File: src/rtl/mux8_scan_pkg.sv
// mux8_scan_pkg: shared constants and FSM state type for the mux8 channel scanner
package mux8_scan_pkg;
  localparam int NUM_CH = 8;
  localparam int CH_W = 3;
  typedef enum logic {IDLE, SCAN} scan_state_t;
endpackage

File: src/rtl/mux8_scan_ctr.sv
// mux8_scan_ctr: settle counter and channel counter producing sample and frame-end strobes
module mux8_scan_ctr
  import mux8_scan_pkg::*;
#(
  parameter int SETTLE_CYCLES = 2
) (
  input  logic            clk,
  input  logic            rst,
  input  logic            run,
  input  logic            clear,
  output logic [CH_W-1:0] ch,
  output logic            sample_en,
  output logic            frame_end
);
  logic [3:0] cnt;
  assign sample_en = run && cnt == 4'(SETTLE_CYCLES - 1);
  assign frame_end = sample_en && ch == CH_W'(NUM_CH - 1);
  // Hold each channel for SETTLE_CYCLES, then advance; the channel wraps to 0 after the last one
  always_ff @(posedge clk or posedge rst)
    if (rst) begin
      cnt <= '0;
      ch <= '0;
    end else if (clear) begin
      cnt <= '0;
      ch <= '0;
    end else if (run) begin
      cnt <= sample_en ? '0 : cnt + 4'd1;
      ch <= sample_en ? ch + CH_W'(1) : ch;
    end
endmodule

File: src/rtl/mux8_scanner.sv
// mux8_scanner: steps mux8 selects through all channels and hands assembled frames out on valid/ready
module mux8_scanner
  import mux8_scan_pkg::*;
#(
  parameter int SETTLE_CYCLES = 2
) (
  input  logic              clk,
  input  logic              rst,
  input  logic              start,
  input  logic              continuous,
  output logic              s1,
  output logic              s2,
  output logic              s3,
  input  logic              y,
  output logic [NUM_CH-1:0] frame,
  output logic              frame_valid,
  input  logic              frame_ready,
  output logic              busy,
  output logic              overrun
);
  scan_state_t state;
  logic [CH_W-1:0] ch;
  logic sample_en, frame_end, load;
  logic [NUM_CH-1:0] shadow, shadow_nxt;
  mux8_scan_ctr #(.SETTLE_CYCLES(SETTLE_CYCLES)) u_ctr (
    .clk(clk),
    .rst(rst),
    .run(state == SCAN),
    .clear(state == IDLE),
    .ch(ch),
    .sample_en(sample_en),
    .frame_end(frame_end)
  );
  // The channel counter is a register, so the selects are glitch-free and sit at 0 while idle
  assign {s3, s2, s1} = ch;
  assign busy = state == SCAN;
  assign load = frame_end && (!frame_valid || frame_ready);
  // Shadow including the bit sampled this edge, so a frame-end load sees all eight channels
  always_comb begin
    shadow_nxt = shadow;
    if (sample_en) shadow_nxt[ch] = y;
  end
  // Scan FSM, frame output register, handshake and sticky overrun
  always_ff @(posedge clk or posedge rst)
    if (rst) begin
      state <= IDLE;
      shadow <= '0;
      frame <= '0;
      frame_valid <= 1'b0;
      overrun <= 1'b0;
    end else begin
      state <= state == IDLE ? (start ? SCAN : IDLE) : (frame_end && !continuous ? IDLE : SCAN);
      shadow <= shadow_nxt;
      frame <= load ? shadow_nxt : frame;
      frame_valid <= load || (frame_valid && !frame_ready);
      overrun <= (state == IDLE && start) ? 1'b0 : overrun || (frame_end && !load);
    end
endmodule

File: config.mk
export PLATFORM = asap7
export DESIGN_NAME = mux8_scanner
export DESIGN_NICKNAME = d
export VERILOG_FILES = /design/src/rtl/mux8_scan_pkg.sv /design/src/rtl/mux8_scan_ctr.sv /design/src/rtl/mux8_scanner.sv
export SDC_FILE = /design/constraint.sdc
export NUM_CORES = 1
export LEC_CHECK = 0
export BUFFER_PORTS_ARGS = -buffer_cell BUFx2_ASAP7_75t_R
export CORE_MARGIN = 1
export CORE_UTILIZATION = 40
export CORNER = TC
export CTS_BUF_LIST = BUFx16f_ASAP7_75t_R
export DETAILED_ROUTE_END_ITERATION = 12
export GPL_TIMING_DRIVEN = 0
export PLACE_DENSITY = 0.72
export SYNTH_ARGS = -nofsm -noshare
export SYNTH_HDL_FRONTEND = slang
export SYNTH_SLANG_ARGS = --single-unit
File: constraint.sdc
# times in ps, capacitances in fF
create_clock -name clk -period 350 [get_ports clk]
set_input_delay 35 -clock clk [delete_from_list [all_inputs] [get_ports clk]]
set_output_delay 35 -clock clk [all_outputs]
set_load 1 [all_outputs]
==> summary.txt, run 1 <==
Finish
  – Share of cells above drive strength 1: 0.294
  – Final instance area: 23.6 sq um
  – Nets: 184
  – Area grow syn2layout: 26.3%
  – Commonest non-fill, non-tap cells in the layout: DFFASRHQNx1, TIEHIx1, BUFx2
  – N_diodes: 0

Timing
  – Worst Skew: 2.09 ps
  – Part of the cycle the worst path needs: 0.734
  – Final Setup Violations: 0
  – Achievable frequency: 3890 MHz
  – Crit path time final: 257 ps
  – Rel. slew slack: 0.325
  – RSZ-0062 raised after global routing: no
  – Worst Tran Pin Value: 216 ps
  – Hold Violations, Final: 0
  – Pins Over Slew Limit: 0
  – Setup TNS: 0 ps

Floorplanning
  – Site Rows: 25
  – Die extent in x: 8.83 microns
  – Ports: 20
  – Core footprint: 45.9 sq um
  – Initial core utilization: 0.407
  – Die area: 78.0 sq um
  – Die H: 8.83 microns

Critical path
  – CP Data Arrival Time: 276 ps
  – Flop-to-flop setup slack: 93 ps
  – Kind of critical path: reg -> reg
  – Largest stage delay, worst path: 74 ps
  – Worst path slowest cell: DFFASRHQNx1
  – CP Launch Type: flop
  – WP data required: 369 ps
  – CP endpoint kind: flop
  – Crit-path cells: INVx2 -> OR5x1 -> BUFx6f -> NOR2x1 -> OA21x2
  – CP max FO: 10
  – CP top delay family: simple AND/OR/NAND/NOR gates
  – Crit path buf inv count: 2

Global routing
  – Grt ovf: 0
  – Global-route wire length before repair: 591 microns
  – Vias in the first global route: 1306
  – GRT Util Overall: 0.0582
  – Pin count of the biggest net entering global routing: 26

Synth
  – Yosys cell types: 28
  – Syn_area_per_cell: 0.144 sq um
  – Syn. warnings: 1
  – Register bit total from synthesis: 25
  – Seq/Total Area, Yosys: 0.507
  – Synth Instances: 130
  – Synth Cell Area: 18.7 sq um

Flow run
  – # Max-Cap Violations: 0

Placement
  – Post-DP Area: 22.6 sq um
  – Final HPWL DP: 253 microns
  – Buffers on Ports: 19
  – GP Congestion: 0.502

Power
  – Final total power: 0.426 mW
  – Maximum vdd drop: 3870 uV
  – Leakage: 15.4 nW
  – Pwr dens: 18100 nW/um^2

Hold path
  – Worst hold path type: in -> reg

CTS
  – Clk slew on worst S/H paths: 12 ps
  – Post-CTS Hold Buffers: 0
  – Clk Latency, worst-skew pair: 37 ps
  – CTS tree: built
  – Clk buf depth: 2
  – CTS root buf: BUFx16f
  – H-Tree Level Count: 1
  – Sink Count: 25
  – Post_cts resized: 0
  – Number of CTS-inserted buffers: 3
  – Post-CTS setup repair buffer count: 0

Route
  – Drt wl/cell: 1.54 microns
  – First drt pass iteration count: 3
  – Routed vias/inst: 6.06
  – DRT Wirelength: 350 microns
  – Antenna viol nets, final: 0
  – Total number of vias: 1375
  – Drt initial violations: 52
  – DRC: 0

Run status
  – Outcome: complete, no violations
path summary, 6_finish.rpt:
| kind | startpoint | cells past startpoint | to |
|---|---|---|---|
| setup reg to reg | u_ctr.cnt[1] | 5 | frame[2] |
| setup / recovery | u_ctr.cnt[1] | 5 | frame[2] |
| max in group asynchronous | rst | 2 | shadow[2] |
| hold / removal | start | 2 | overrun |
| hold reg to reg | overrun | 1 | overrun |
| min in group asynchronous | rst | 2 | frame[0] |
registers in the layout, summed over array words and instances, names as in the netlist:
name,cells
frame,8
frame_valid,1
u_ctr.ch,3
busy,1
shadow,7
overrun,1
u_ctr.cnt,4
stage by stage:
step / hold WS (ps) / cells / setup WS (ps) / util
floorplan: 31.4 / 154 / 105 / -
global placement: 50.2 / 223 / 95.4 / 0.491
detailed placement: 51.5 / 223 / 92.3 / 0.491
CTS: 11.0 / 227 / 94.7 / 0.514
global route: 9.86 / 227 / 86.1 / 0.514
finish: 10.1 / 227 / 93.1 / 0.514
synthesized netlist by cell type:
cell         count  share of area
DFFASRHQNx1     25           0.51
INVx1           23          0.054
NOR2x1           4          0.019
OR4x1           12          0.066
OR3x1            8          0.037
OA211x2          1         0.0062
OR5x1            1         0.0062
OR2x2            3          0.014
AND4x1           2          0.011
INVx4            1         0.0047
AND2x2           3          0.014
XOR2x2           1         0.0086
BUFx6f           1         0.0078
OA21x2           8          0.044
OAI21x1          2          0.012
NAND2x1          2         0.0094
BUFx3            1         0.0047
TIEHIx1          1         0.0023
BUFx2            5          0.020
INVx2            1         0.0031
XNOR2x2          2          0.017
AND3x1           5          0.023
AOI21x1          1         0.0062
OA22x2           1         0.0078
AOI22x1          1         0.0078
AND5x1           6          0.037
OA31x2           1          0.012
AO21x1           8          0.037
routing by layer:
layer / wire length (microns) / global-route usage
M2: 131 / 0.130
M3: 179 / 0.119
M4: 31 / 0.0192
M5: 6 / 0.0128
M6: 0 / 0
M7: 0 / 0
area by class of cell:
class	instances	area [sq um]
plain buffers	7	0.598
clock buffers	3	0.962
clock inverters	1	0.0583
fillers	230	22.3
inverters	25	1.15
multi-input cells	72	7.41
flip-flops and latches	25	9.48
well taps	50	1.46
tie cells	25	1.09
repair buffers	19	1.39
report_power, final:
group / leakage (nW) / total (mW) / switching (mW) / internal, mW
clock: 1.59 / 0.0909 / 0.0307 / 0.0602
combinational: 9.57 / 0.181 / 0.0916 / 0.0896
sequential: 4.23 / 0.154 / 0.0230 / 0.131
total: 15.4 / 0.426 / 0.145 / 0.281
cells by family (layout without fill, tap and decap cells):
group / Yosys count / count (layout) / share of synthesized area
other cells: 1 / 25 / 0.00234
flops: 25 / 25 / 0.507
simple gates: 46 / 46 / 0.237
buf+inv: 32 / 55 / 0.0937
xor+xnor: 3 / 3 / 0.0258
compound gates: 23 / 23 / 0.133
worst reg2reg max path, stage by stage, from the launching register on:
cell         delay [ps]
DFFASRHQNx1          74
INVx2                17
OR5x1                59
BUFx6f               29
NOR2x1               30
OA21x2               31
Note: power is estimated with default switching activity, not from simulation.
==> run 2, diff against run 1 <==
- PLACE_DENSITY: 0.72 -> 0.74
- clock period: 350 -> 230 ps (I/O delays scaled with it)
==> run 2 against run 1 <==
  * The flow now finishes with violations (setup timing)
  * Die area unchanged
  * Final area increased by 5.1%
  * Combinational power increased by 74%
  * Critical path type unchanged
  * Largest power group unchanged
  * Highest routed layer unchanged
==> summary.txt, run 2 (same netlist as run 1, synthesis figures left out) <==
Finish
  – Final core occ: 0.540
  – Share of cells above drive strength 1: 0.353
  – Area grow syn2layout: 32.8%
  – Cell Count, Final, Fillers Out: 237
  – N_diodes: 0
  – # fillers: 250
  – Max FFs per register: 8
  – Register area: 9.48 sq um
  – Commonest non-fill, non-tap cells in the layout: BUFx2, DFFASRHQNx1, TIEHIx1
  – Area of the multi-input gates: 7.65 sq um
  – Top reg by flops: frame
  – Biggest regs: frame (8), shadow (7), u_ctr.cnt (4)
  – Final instance area: 24.8 sq um
  – Nets: 194

CTS
  – CTS root buf: BUFx16f
  – H-Tree Level Count: 1
  – Number of CTS-inserted buffers: 3
  – Clk Latency, worst-skew pair: 37 ps
  – CTS tree: built
  – Clk slew on worst S/H paths: 12 ps
  – Clk buf depth: 2
  – Sink Count: 25

Critical path
  – Largest stage delay, worst path: 61 ps
  – CP max FO: 5
  – CP Launch Type: flop
  – CP top delay family: simple AND/OR/NAND/NOR gates
  – Reg-to-reg critical path startpoint: u_ctr.cnt[2]
  – Kind of critical path: reg -> reg
  – Crit-path cells: INVx1 -> OR5x1 -> BUFx6f -> OR4x1 -> AOI22x1
  – Crit. Startpoint: u_ctr.cnt[2]
  – CP Data Arrival Time: 252 ps
  – CP endpoint kind: flop
  – Worst path slowest cell: OR5x1
  – Crit path buf inv count: 2
  – WP data required: 248 ps

Route
  – DRT Wirelength: 366 microns
  – Drt initial violations: 14
  – Antenna viol nets, final: 0
  – First drt pass iteration count: 2
  – Total number of vias: 1415
  – Routed vias/inst: 5.97
  – Drt wl/cell: 1.54 microns
  – DRC: 0

Hold path
  – Worst hold path type: in -> reg
  – Hold_sp: continuous

Placement
  – Post-DP Area: 22.6 sq um
  – Buffers on Ports: 19
  – GP Congestion: 0.496
  – Final HPWL DP: 255 microns
  – Post-placement cell count: 223

Timing
  – RSZ-0062 raised after global routing: yes
  – Crit path time final: 234 ps
  – Part of the cycle the worst path needs: 1.02
  – Worst Tran Pin Value: 209 ps
  – Pins Over Slew Limit: 0
  – Worst Setup Slack, final: -4.27 ps
  – Achievable frequency: 4270 MHz
  – Hold Violations, Final: 0
  – Hold slack: 10.9 ps
  – Rel. slew slack: 0.346
  – Final Setup Violations: 2
  – Setup TNS: -5.55 ps
  – Worst Skew: 1.80 ps

Flow run
  – # Max-Cap Violations: 0

Global routing
  – M4 usage: 0.0208
  – Grt ovf: 0
  – Vias in the first global route: 1350
  – Global-route wire length before repair: 603 microns
  – GRT Util Overall: 0.0606
  – M2 Use GR: 0.133
  – GRT busiest layer: M2
  – Pin count of the biggest net entering global routing: 26
  – M3 usage: 0.122

Power
  – Maximum vdd drop: 6220 uV
  – Leakage: 17.0 nW
  – Pwr dens: 27700 nW/um^2

Floorplanning
  – Site Rows: 25
  – Ports: 20
  – Initial core utilization: 0.407
  – Core footprint: 45.9 sq um
  – Die area: 78.0 sq um
  – Die extent in x: 8.83 microns
  – Die H: 8.83 microns

Run status
  – Outcome: finished with violations
  – Failing checks: setup timing
## run 2: cell count changes in the layout (fill, tap and decap cells not counted), sizes merged
cell | previous run | this run
BUF | 29 | 39
## run 2: report_power, final
part	switching, mW	leakage [nW]	internal [mW]
logic	0.154	11.1	0.161
clock network	0.0490	1.64	0.0927
registers	0.0303	4.23	0.200
## run 2: worst reg2reg max path: cells and delay by family (launching register included)
kind                   cells  stage delay [ps]
AO/OA/AOI/OAI              1               16
buffers and inverters      2               43
AND/OR/NAND/NOR            2               96
flip-flops                 1               59
## run 2: final timing paths
kind,endpoint,slack (ps),depth (start not counted)
min,busy,11,2
max in group asynchronous,shadow[3],157,2
min reg2reg,overrun,61,1
min in group asynchronous,frame[4],36,2
max,overrun,-4,5
max reg2reg,overrun,-4,5
## run 2: repair_timing
action / 4_1_cts / 5_1_grt
setup buffers: 6 / 1
cloned: 1 / 0
setup endpoints to repair: 15 / 12
pin swaps: 2 / 2
gates resized for setup: 4 / 2
hold buffers: 2 / 0
hold endpoints to repair: 2 / 0
## run 2: metal layers
metal,wire (microns),share of wire,vias up
M7,0,0,-
M6,0,0,0
M5,9,0.025,0
M4,31,0.085,10
M3,179,0.49,72
M2,145,0.40,799
M1,-,-,534
## run 2: cell type report
cell class	count	area share
clock buffer	3	0.0388
inverter	25	0.0470
multi-input combinational	72	0.309
clock inverter	1	0.00353
sequential	25	0.382
buffer	7	0.0276
timing repair buffer	29	0.0894
tie	25	0.0441
tap	50	0.0588
## run 2: stage by stage
step / worst slack [ps] / power (mW)
2_1_floorplan: -10.6 / 0.451
3_3_place_gp: -19.1 / 0.507
3_5_place_dp: -23.0 / 0.513
4_1_cts: -3.99 / 0.682
5_1_grt: -9.30 / 0.710
6_report: -4.27 / 0.686
